$ cat src/rtl/lsu_ctrl_pkg.sv
// rtl/lsu_ctrl_pkg.sv - shared funct3 codes, FSM state type and counter sizing for the LSU controller
package lsu_ctrl_pkg;

  localparam logic [2:0] F3_B  = 3'b000;
  localparam logic [2:0] F3_H  = 3'b001;
  localparam logic [2:0] F3_W  = 3'b010;
  localparam logic [2:0] F3_BU = 3'b100;
  localparam logic [2:0] F3_HU = 3'b101;

  typedef enum logic [1:0] {
    ST_IDLE   = 2'd0,
    ST_ACCESS = 2'd1,
    ST_DONE   = 2'd2
  } lsu_state_e;

  // Bits needed to hold values 0..limit; never less than one.
  function automatic int unsigned cnt_width(input int unsigned limit);
    int unsigned w;
    w = 1;
    while ((64'd1 << w) <= 64'(limit)) w = w + 1;
    return w;
  endfunction

endpackage

$ cat src/rtl/lsu_ctrl_if.sv
// rtl/lsu_ctrl_if.sv - memory-side request/response bus between the LSU and the data memory
interface lsu_ctrl_if;
  logic        mem_req;
  logic        mem_we;
  logic [31:0] mem_addr;
  logic [31:0] mem_wdata;
  logic [3:0]  mem_be;
  logic        mem_ready;
  logic [31:0] mem_rdata;

  modport master (
    output mem_req, mem_we, mem_addr, mem_wdata, mem_be,
    input  mem_ready, mem_rdata
  );

  modport slave (
    input  mem_req, mem_we, mem_addr, mem_wdata, mem_be,
    output mem_ready, mem_rdata
  );
endinterface

$ cat src/rtl/lsu_ctrl_lane_align.sv
// rtl/lsu_ctrl_lane_align.sv - byte-enable, lane shift and legality decode for one access
module lsu_lane_align
  import lsu_ctrl_pkg::*;
(
  input  logic [1:0]  offset,
  input  logic [2:0]  funct3,
  input  logic        is_store,
  input  logic [31:0] wdata,
  input  logic [31:0] rdata,
  output logic [3:0]  be,
  output logic [31:0] wdata_sh,
  output logic [31:0] rdata_sh,
  output logic        illegal
);

  always_comb begin
    be      = 4'b0000;
    illegal = 1'b0;
    case (funct3)
      F3_B, F3_BU: be = 4'b0001 << offset;
      F3_H, F3_HU: begin
        be      = 4'b0011 << offset;
        illegal = offset[0];
      end
      F3_W: begin
        be      = 4'b1111;
        illegal = |offset;
      end
      default: illegal = 1'b1;
    endcase
    // Stores have no unsigned variants.
    if (is_store && funct3[2]) illegal = 1'b1;
  end

  assign wdata_sh = wdata << {offset, 3'b000};
  assign rdata_sh = rdata >> {offset, 3'b000};

endmodule

$ cat src/rtl/lsu_ctrl.sv
// rtl/lsu_ctrl.sv - load/store controller: one memory access per start, with misalign fault and wait timeout
module lsu_ctrl
  import lsu_ctrl_pkg::*;
#(
  parameter int unsigned TIMEOUT_CYCLES = 255
) (
  input  logic         clk,
  input  logic         rst_n,
  input  logic         start,
  input  logic         is_store,
  input  logic [2:0]   funct3,
  input  logic [31:0]  addr,
  input  logic [31:0]  wdata,
  lsu_ctrl_if.master   mem,
  output logic [31:0]  load_data,
  output logic         busy,
  output logic         done,
  output logic         fault,
  output logic         timeout
);

  localparam int unsigned CW = cnt_width(TIMEOUT_CYCLES);
  localparam logic [CW-1:0] CNT_LAST = CW'(TIMEOUT_CYCLES - 1);

  lsu_state_e  state, state_n;
  logic [31:0] addr_q, wdata_q, load_data_q;
  logic [2:0]  funct3_q;
  logic        is_store_q, fault_q, timeout_q;
  logic [CW-1:0] cnt;

  logic        idle, access;
  logic [1:0]  al_offset;
  logic [2:0]  al_funct3;
  logic        al_store;
  logic [31:0] al_wdata;
  logic [3:0]  al_be;
  logic [31:0] al_wdata_sh, al_rdata_sh;
  logic        al_illegal;
  logic        wait_expired;

  assign idle   = (state == ST_IDLE);
  assign access = (state == ST_ACCESS);

  // In IDLE the decoder looks at live inputs to judge legality; afterwards it sees the captured access.
  assign al_offset = idle ? addr[1:0] : addr_q[1:0];
  assign al_funct3 = idle ? funct3    : funct3_q;
  assign al_store  = idle ? is_store  : is_store_q;
  assign al_wdata  = idle ? wdata     : wdata_q;

  lsu_lane_align u_align (
    .offset   (al_offset),
    .funct3   (al_funct3),
    .is_store (al_store),
    .wdata    (al_wdata),
    .rdata    (mem.mem_rdata),
    .be       (al_be),
    .wdata_sh (al_wdata_sh),
    .rdata_sh (al_rdata_sh),
    .illegal  (al_illegal)
  );

  assign wait_expired = !mem.mem_ready && (cnt == CNT_LAST);

  always_comb begin
    state_n = state;
    case (state)
      ST_IDLE:   if (start) state_n = al_illegal ? ST_DONE : ST_ACCESS;
      ST_ACCESS: if (mem.mem_ready || wait_expired) state_n = ST_DONE;
      ST_DONE:   state_n = ST_IDLE;
      default:   state_n = ST_IDLE;
    endcase
  end

  always_ff @(posedge clk) begin
    if (!rst_n) begin
      state       <= ST_IDLE;
      addr_q      <= '0;
      wdata_q     <= '0;
      funct3_q    <= '0;
      is_store_q  <= 1'b0;
      fault_q     <= 1'b0;
      timeout_q   <= 1'b0;
      cnt         <= '0;
      load_data_q <= '0;
    end else begin
      state <= state_n;
      if (idle && start) begin
        addr_q     <= addr;
        wdata_q    <= wdata;
        funct3_q   <= funct3;
        is_store_q <= is_store;
        fault_q    <= al_illegal;
        timeout_q  <= 1'b0;
        cnt        <= '0;
      end
      if (access) begin
        // A response arriving on the last permitted cycle still completes the access.
        if (mem.mem_ready) begin
          if (!is_store_q) load_data_q <= al_rdata_sh;
        end else if (wait_expired) begin
          timeout_q <= 1'b1;
        end else begin
          cnt <= cnt + CW'(1);
        end
      end
    end
  end

  assign mem.mem_req   = access;
  assign mem.mem_we    = access & is_store_q;
  assign mem.mem_addr  = access ? {addr_q[31:2], 2'b00} : 32'h0;
  assign mem.mem_be    = access ? al_be : 4'b0000;
  assign mem.mem_wdata = access ? al_wdata_sh : 32'h0;

  assign load_data = load_data_q;
  assign busy      = !idle;
  assign done      = (state == ST_DONE);
  assign fault     = done & fault_q;
  assign timeout   = done & timeout_q;

endmodule

$ cat src/flat_wrapper.sv
// flat-port wrapper written by rule: the top's interface ports become plain ports
module lsu_ctrl_flat import lsu_ctrl_pkg::*;
#(
  parameter int unsigned TIMEOUT_CYCLES = 255
)
  (clk, rst_n, start, is_store, funct3, addr, wdata, load_data, busy, done, fault, timeout, mem_mem_req, mem_mem_we, mem_mem_addr, mem_mem_wdata, mem_mem_be, mem_mem_ready, mem_mem_rdata);
  lsu_ctrl_if mem_i ();
  input  logic clk;
  input  logic rst_n;
  input  logic start;
  input  logic is_store;
  input  logic [2:0] funct3;
  input  logic [31:0] addr;
  input  logic [31:0] wdata;
  output logic [31:0] load_data;
  output logic busy;
  output logic done;
  output logic fault;
  output logic timeout;
  output wire logic [$bits(mem_i.mem_req)-1:0] mem_mem_req;
  output wire logic [$bits(mem_i.mem_we)-1:0] mem_mem_we;
  output wire logic [$bits(mem_i.mem_addr)-1:0] mem_mem_addr;
  output wire logic [$bits(mem_i.mem_wdata)-1:0] mem_mem_wdata;
  output wire logic [$bits(mem_i.mem_be)-1:0] mem_mem_be;
  input wire logic [$bits(mem_i.mem_ready)-1:0] mem_mem_ready;
  input wire logic [$bits(mem_i.mem_rdata)-1:0] mem_mem_rdata;
  assign mem_mem_req = mem_i.mem_req;
  assign mem_mem_we = mem_i.mem_we;
  assign mem_mem_addr = mem_i.mem_addr;
  assign mem_mem_wdata = mem_i.mem_wdata;
  assign mem_mem_be = mem_i.mem_be;
  assign mem_i.mem_ready = mem_mem_ready;
  assign mem_i.mem_rdata = mem_mem_rdata;
  lsu_ctrl #(.TIMEOUT_CYCLES(TIMEOUT_CYCLES)) u_core (.clk(clk), .rst_n(rst_n), .start(start), .is_store(is_store), .funct3(funct3), .addr(addr), .wdata(wdata), .mem(mem_i), .load_data(load_data), .busy(busy), .done(done), .fault(fault), .timeout(timeout));
endmodule
$ cat config.mk
export PLATFORM = ihp-sg13g2
export DESIGN_NAME = lsu_ctrl_flat
export DESIGN_NICKNAME = d
export VERILOG_FILES = /design/src/rtl/lsu_ctrl_pkg.sv /design/src/rtl/lsu_ctrl_if.sv /design/src/rtl/lsu_ctrl_lane_align.sv /design/src/rtl/lsu_ctrl.sv /design/src/flat_wrapper.sv
export SDC_FILE = /design/constraint.sdc
export NUM_CORES = 1
export LEC_CHECK = 0
export ABC_AREA = 1
export CAP_MARGIN = 20
export CORE_MARGIN = 24
export CORE_UTILIZATION = 30
export CTS_CLUSTER_DIAMETER = 100
export DETAILED_ROUTE_END_ITERATION = 8
export DONT_BUFFER_PORTS = 1
export PLACE_DENSITY = 0.41
export SETUP_SLACK_MARGIN = 0.02
export SYNTH_ARGS = -nofsm -noshare
export SYNTH_HDL_FRONTEND = slang
export SYNTH_SLANG_ARGS = --single-unit
$ cat constraint.sdc
create_clock -name clk -period 2.7 [get_ports clk]
set_input_delay 0.135 -clock clk [delete_from_list [all_inputs] [get_ports clk]]
set_output_delay 0.135 -clock clk [all_outputs]
set_load 0.02 [all_outputs]
==> metrics.log, run 1 <==
INFO  metric status = complete, but fails checks
INFO  metric failed_checks = negative hold slack, max-fanout violations
INFO  metric firstDrtPassIters = 4
INFO  metric global_route.overflow_total = 0
INFO  metric unrepaired_setup_endpoints_after_global_routing = false
INFO  metric routed-via-count = 6189
INFO  metric crit_path_max_fanout = 8
INFO  metric post-route-worst-setup-slack = ~0.30 ns
INFO  metric n_antenna_cell = 0
INFO  metric irDropWorstVdd = 6.728 mV
INFO  metric leakage = 1.523 uW
INFO  metric clock_skew = roughly 0.014 ns
INFO  metric post_route_drc = 0
INFO  metric worst_setup_sp_type = register
INFO  metric setup_viol_count_final = 0
INFO  metric drv_fanout = 1
INFO  metric site_rows = a little over 50
INFO  metric initial_core_util = 0.3100
INFO  metric sequentialPowerShare = 0.454
INFO  metric syn-instance-count = 852
INFO  metric cts_tree = done
INFO  metric num_tap_cells = 0
INFO  metric gp_routability_congestion = between 0.5 and 0.6
INFO  metric layout.filler_cells = 2513
INFO  metric grt_start_max_net_pins = 69
INFO  metric post-route-min-period = around 2.4 ns
INFO  metric routed_via_count_divided_by_cell_count = 5.647
INFO  metric route.antenna.remaining_nets = 0
INFO  metric share_of_total_power_in_the_clock_network = 0.230
INFO  metric grt_pass1_vias = around 6300
INFO  metric wirelength = around 35000 um
INFO  metric crit_path_end_kind = register
INFO  metric postCtsHoldBufs = 93
INFO  metric tightestPinTransition = 0.4686 ns
INFO  metric buffer_ports.inserted = 0
INFO  metric areaGrowthSynthToFinish = 25.58%
INFO  metric use_metal2 = 0.1769
INFO  metric internal-power = slightly above 4000 uW
INFO  metric most_numerous_cell_in_the_yosys_netlist = sg13g2_a21oi_1
INFO  metric share_comb_of_total_power = 0.316
INFO  metric ys_ff_latch = roughly 110
INFO  metric worstPathArrival = ~2.6 ns
INFO  metric cts_bufs_inserted = 17
INFO  metric drt_iter0_drc = ~280
INFO  metric synth.avg_cell_area = about 14 sq um
INFO  metric chipWidth = between 200 and 250 um
INFO  metric metal4_demand_to_capacity_share_in_global_routing = 0.001267
INFO  metric clkSlewWorstSetupHoldPaths = 0.03 ns
INFO  metric final-hold-violation-count = 66
INFO  metric clock_tree.htree_level_count = 4
INFO  metric count_of_max_cap_constraint_violations = 0
INFO  metric insertion_delay = ~0.31 ns
INFO  metric placed_wire_length_estimate = 26720 um
INFO  metric maximum_frequency_from_static_timing_analysis = around 0.42 GHz
INFO  metric slew_limit_headroom = 0.8131
INFO  metric synth_top_cells_by_count = sg13g2_a21oi_1 (148), sg13g2_o21ai_1 (131), sg13g2_dfrbpq_1 (112), sg13g2_nor2_1 (100), sg13g2_inv_1 (97)
INFO  metric yosys_most_used_dff = sg13g2_dfrbpq_1
INFO  metric timing.critical_path.required = between 2 and 3 ns
INFO  metric tritoncts_num_sinks = around 110
INFO  metric drive_above_1_share = 0.04288
INFO  metric ys_seq_area_frac = 0.4621
INFO  metric fin_nets = between 1000 and 1500
INFO  metric switching_power = 1908 uW
INFO  metric grt_use_metal3 = 0.1272
INFO  metric post_synth_main_area_contributors = sg13g2_dfrbpq_1 (46%), sg13g2_a21oi_1 (11%), sg13g2_o21ai_1 (10%)
INFO  metric cts-resized-gates = 0
INFO  metric post-route-period-util = 0.8882
INFO  metric synth_top_area_frac = 0.4621
INFO  metric grt_usage = 0.07512
INFO  metric cts.root.buffer_cell = sg13g2_buf_8
INFO  metric critPathKind = reg2reg
INFO  metric busiest_layer = Metal2
INFO  metric detailedPlace.worstSlack = ~0.75 ns
INFO  metric detailed_place.area = between 0.01 and 0.015 sq mm
INFO  metric power_per_cell_area = approximately 400 mW/mm^2
INFO  metric post-route-cell-area = approximately 0.015 sq mm
INFO  metric cts_max_path_buffers = 2
INFO  metric die-area = roughly 0.061 sq mm
INFO  metric wire_per_inst = 32.21 um
INFO  metric final.hold.worst_slack = -0.03355 ns
INFO  metric dieHeight = 247.0 um
INFO  metric total_power = roughly 6000 uW
INFO  metric synth.cell_area = about 0.012 sq mm
INFO  metric ios = 210
INFO  metric final-max-slew-violation-count = 0
INFO  metric antenna_found_initial = 0
INFO  metric switching_share = 0.3171
INFO  metric synth.largest_area_cell = sg13g2_dfrbpq_1
INFO  metric unique_cell_type_count_in_the_yosys_netlist = 31
INFO  metric warnings_from_yosys = 1
INFO  metric setup_tns = 0 ns
INFO  metric worst_hold_path_type = in2reg
INFO  metric postCtsSetupBuffers = 0
INFO  metric placeableCoreArea = around 0.038 sq mm
INFO  metric grt_first_pass_wirelength = between 50000 and 60000 um
## cells by family (layout without fill, tap and decap cells)
kind of cell | after synthesis | in the layout | synth area share
AOI/OAI and AO/OA | 314 | 314 | 0.2495
and+or+nand+nor | 251 | 251 | 0.1659
buffers and inverters | 168 | 300 | 0.1146
DFF | 112 | 112 | 0.4621
xor gates and xnor gates | 3 | 3 | 0.003667
other | 2 | 114 | 0.001222
muxes | 2 | 2 | 0.003056
## registers in the layout (all words and copies together), names as in the netlist
name and flops:
u_core.funct3_q 3, u_core.cnt 8, u_core.load_data 32, u_core.state 2
u_core.fault_q 1, u_core.wdata_q 32, u_core.addr_q 32, u_core.is_store_q 1
u_core.timeout_q 1
## power by group through the flow
stage          logic (uW)  registers, uW  clock network [uW]
6_report             1900           2730                1390
5_1_grt              2140           2740                1500
4_1_cts              1900           2730                1430
3_5_place_dp         1780           2760                   0
3_3_place_gp         1790           2750                   0
2_1_floorplan        1510           2730                   0
## worst paths after layout
kind / startpoint / endpoint / slack, ns / cells past startpoint
max: u_core.state[0]$_SDFFE_PN0P_ / u_core.load_data[8]$_SDFFE_PN0P_ / 0.30 / 11
min: rst_n / u_core.addr_q[1]$_SDFFE_PN0P_ / -0.03 / 2
max reg2reg: u_core.state[0]$_SDFFE_PN0P_ / u_core.load_data[8]$_SDFFE_PN0P_ / 0.30 / 11
min reg2reg: u_core.addr_q[12]$_SDFFE_PN0P_ / u_core.addr_q[12]$_SDFFE_PN0P_ / 0.29 / 2
## layout by cell type (no fill, tap or decap)
master	count
sg13g2_xor2_1	1
sg13g2_nor3_1	8
sg13g2_nand2_1	93
sg13g2_and2_1	3
sg13g2_tiehi	112
sg13g2_dfrbpq_1	112
sg13g2_buf_8	1
sg13g2_nor2b_2	2
sg13g2_inv_4	3
sg13g2_buf_16	16
sg13g2_nor2b_1	13
sg13g2_buf_1	74
sg13g2_inv_2	3
sg13g2_a21oi_1	148
sg13g2_o21ai_1	131
sg13g2_tielo	2
sg13g2_nand2b_2	1
sg13g2_buf_2	2
sg13g2_nor2_1	100
sg13g2_xnor2_1	2
sg13g2_a21o_1	4
sg13g2_a221oi_1	8
sg13g2_a21oi_2	4
sg13g2_dlygate4sd3_1	104
sg13g2_and3_1	1
sg13g2_nand2b_1	10
sg13g2_inv_1	97
sg13g2_mux2_1	2
sg13g2_nand3_1	5
sg13g2_nor2_2	7
sg13g2_nand2_2	8
sg13g2_a22oi_1	19
## layer usage
layer	wire length (um)	vias up
Metal4	840	2
Metal2	17970	2823
Metal3	16480	107
Metal1	-	3257
Metal5	7	-
## worst max-delay path: stages (launching register included)
cell and delay, ns:
sg13g2_dfrbpq_1 0.24, sg13g2_nor2_2 0.18, sg13g2_buf_1 0.20, sg13g2_nand2_1 0.08
sg13g2_o21ai_1 0.17, sg13g2_nand2_2 0.17, sg13g2_inv_4 0.08, sg13g2_buf_1 0.21
sg13g2_a22oi_1 0.10, sg13g2_dlygate4sd3_1 0.41, sg13g2_a21oi_1 0.07, sg13g2_dlygate4sd3_1 0.38
## area by class of cell
class / instances / area, sq um / share of cell area
clock buffers: 17 / 749.3 / 0.05025
inverters: 103 / 582.4 / 0.03906
multi-input cells: 570 / 5013 / 0.3362
flip-flops and latches: 112 / 5487 / 0.3679
tie cells: 114 / 827.4 / 0.05548
repair buffers: 180 / 2253 / 0.1511
## stage by stage
step	hold slack (ns)	instances	util
6_report	-0.03355	1096	0.3893
5_1_grt	0.006664	1096	0.3893
4_1_cts	0.0007898	1082	0.3840
3_5_place_dp	0.2664	972	0.3248
3_3_place_gp	0.2668	972	0.3248
2_1_floorplan	0.2593	964	-
Power figures use the tool's default switching activity.
==> inputs of run 2 (changes only) <==
--- a/config.mk
+++ b/config.mk
@@ -13,6 +13,7 @@
 export DETAILED_ROUTE_END_ITERATION = 8
 export DONT_BUFFER_PORTS = 1
 export PLACE_DENSITY = 0.41
+export RECOVER_POWER = 50
 export SETUP_SLACK_MARGIN = 0.02
 export SYNTH_ARGS = -nofsm -noshare
 export SYNTH_HDL_FRONTEND = slang
==> run 2 against run 1 <==
The flow still finishes with violations (negative hold slack, max-fanout violations); via count hardly changed; flip-flop and latch count stayed put; clock-buffer cell count stayed put; critical endpoint unchanged.
==> metrics.log, run 2 (same netlist as run 1, synthesis figures left out) <==
INFO  metric global_route.overflow_total = 0
INFO  metric timing.critical_path.required = 2.89 ns
INFO  metric cts_max_path_buffers = 2
INFO  metric num_tap_cells = 0
INFO  metric layout.filler_cells = around 2500
INFO  metric clock_skew = around 0.014 ns
INFO  metric critPathKind = reg2reg
INFO  metric final-max-slew-violation-count = 0
INFO  metric crit_path_end_kind = register
INFO  metric setup_viol_count_final = 0
INFO  metric slew_limit_headroom = 0.8132
INFO  metric cts.root.buffer_cell = sg13g2_buf_8
INFO  metric antenna_found_initial = 0
INFO  metric insertion_delay = 0.31 ns
INFO  metric register_area = ~0.0055 sq mm
INFO  metric site_rows = 51
INFO  metric wire_per_inst = 32.21 um
INFO  metric irDropWorstVdd = approximately 6.7 mV
INFO  metric worstPathArrival = 2.57 ns
INFO  metric maximum_frequency_from_static_timing_analysis = about 0.42 GHz
INFO  metric routed_via_count_divided_by_cell_count = ~5.6
INFO  metric initial_core_util = 0.3100
INFO  metric grt_usage = 0.07512
INFO  metric dieHeight = 247.0 um
INFO  metric placed_wire_length_estimate = about 27000 um
INFO  metric post_route_drc = 0
INFO  metric unrepaired_setup_endpoints_after_global_routing = false
INFO  metric setup_tns = 0 ns
INFO  metric crit_path_max_fanout = 8
INFO  metric firstDrtPassIters = 4
INFO  metric areaGrowthSynthToFinish = 25.41%
INFO  metric gp_routability_congestion = approximately 0.57
INFO  metric drv_fanout = 1
INFO  metric drive_above_1_share = 0.03741
INFO  metric count_of_max_cap_constraint_violations = 0
INFO  metric clock_tree.htree_level_count = 4
INFO  metric finalCoreUtilization = 0.3887
INFO  metric tritoncts_num_sinks = 112
INFO  metric most-common-layout-cells = sg13g2_a21oi_1 (149), sg13g2_o21ai_1 (131), sg13g2_dfrbpq_1 (112), sg13g2_tiehi (112), sg13g2_dlygate4sd3_1 (104)
INFO  metric cts-resized-gates = 0
INFO  metric n_antenna_cell = 0
INFO  metric cts_tree = done
INFO  metric fin_nets = about 1200
INFO  metric leakage = roughly 1.5 uW
INFO  metric clkSlewWorstSetupHoldPaths = ~0.030 ns
INFO  metric post-route-min-period = 2.379 ns
INFO  metric cts_bufs_inserted = 17
INFO  metric grt_first_pass_wirelength = about 50000 um
INFO  metric placeableCoreArea = roughly 0.038 sq mm
INFO  metric path_cells = nor2_2 -> buf_1 -> nand2_1 -> o21ai_1 -> nand2_2 -> inv_4 -> buf_1 -> a22oi_1 -> dlygate4sd3_1 -> a21oi_1 -> dlygate4sd3_1
INFO  metric power_per_cell_area = 403.7 mW/mm^2
INFO  metric die-area = 0.06099 sq mm
INFO  metric post-route-worst-setup-slack = 0.3210 ns
INFO  metric detailedPlace.worstSlack = between 0.7 and 0.8 ns
INFO  metric tightestPinTransition = about 0.47 ns
INFO  metric multi_input_comb_area = between 0.004 and 0.005 sq mm
INFO  metric routed-via-count = roughly 6200
INFO  metric chipWidth = 247.0 um
INFO  metric buffer_ports.inserted = 0
INFO  metric worst_hold_path_type = in2reg
INFO  metric cell_with_the_biggest_individual_delay_on_the_critical_path = sg13g2_dlygate4sd3_1
INFO  metric final.hold.worst_slack = -0.03343 ns
INFO  metric final-hold-violation-count = 66
INFO  metric ios = 210
INFO  metric drt_iter0_drc = roughly 290
INFO  metric route.antenna.remaining_nets = 0
INFO  metric status = complete, but fails checks
INFO  metric post-route-period-util = 0.8811
INFO  metric grt_start_max_net_pins = 69
INFO  metric critical_path_max_stage_delay = around 0.4 ns
INFO  metric worst_setup_sp_type = register
INFO  metric grt_pass1_vias = 6262
INFO  metric layout.cells.most_common = sg13g2_a21oi_1
INFO  metric wirelength = approximately 35000 um
INFO  metric failed_checks = negative hold slack, max-fanout violations
==> run 2: worst paths after layout <==
check	cells past startpoint	start	slack (ns)	endpoint
max reg2reg	11	u_core.state[0]$_SDFFE_PN0P_	0.32	u_core.load_data[8]$_SDFFE_PN0P_
min	2	rst_n	-0.03	u_core.funct3_q[2]$_SDFFE_PN0P_
min reg2reg	2	u_core.addr_q[12]$_SDFFE_PN0P_	0.29	u_core.addr_q[12]$_SDFFE_PN0P_
max	11	u_core.state[0]$_SDFFE_PN0P_	0.32	u_core.load_data[8]$_SDFFE_PN0P_
==> run 2: layer usage <==
metal	track usage	routed length, um	vias to the layer above
Metal1	-	-	3258
Metal2	0.1769	18070	2820
Metal3	0.1272	16460	105
Metal4	0.001267	761	2
Metal5	0	7	-
==> run 2: area by class of cell <==
type                            instances  share of cell area
Sequential cell                       112              0.3684
Clock buffer                           17             0.05032
Multi-Input combinational cell        570              0.3355
Tie cell                              114             0.05556
Inverter                              103             0.03899
Timing Repair Buffer                  180              0.1512
==> run 2: stage by stage <==
| stage | hold WS [ns] | std cells | power, uW | cell area (sq um) |
|---|---|---|---|---|
| 3_3_place_gp | 0.2668 | 972 | 4543 | 12440 |
| 6_report | -0.03343 | 1096 | 6012 | 14890 |
| 3_5_place_dp | 0.2664 | 972 | 4538 | 12440 |
| 4_1_cts | 0.0007898 | 1082 | 6058 | 14710 |
| 5_1_grt | 0.006664 | 1096 | 6377 | 14890 |
| 2_1_floorplan | 0.2593 | 964 | 4234 | 12690 |
==> run 2: where the power goes <==
part | internal (uW) | switching, uW
registers | 2640 | 89.2
clock network | 888 | 496
logic | 576 | 1320
total | 4100 | 1910
==> run 2: worst max-delay path, delay by kind of cell (launching register included) <==
family,cells,cell delay (ns)
AOI/OAI and AO/OA,3,0.34
buffers and inverters,5,1.29
DFF,1,0.23
and+or+nand+nor,3,0.42
==> run 2: timing repair <==
item,in CTS,in global routing
setup buffers,0,0
hold endpoints to repair,95,9
hold buffers,93,11
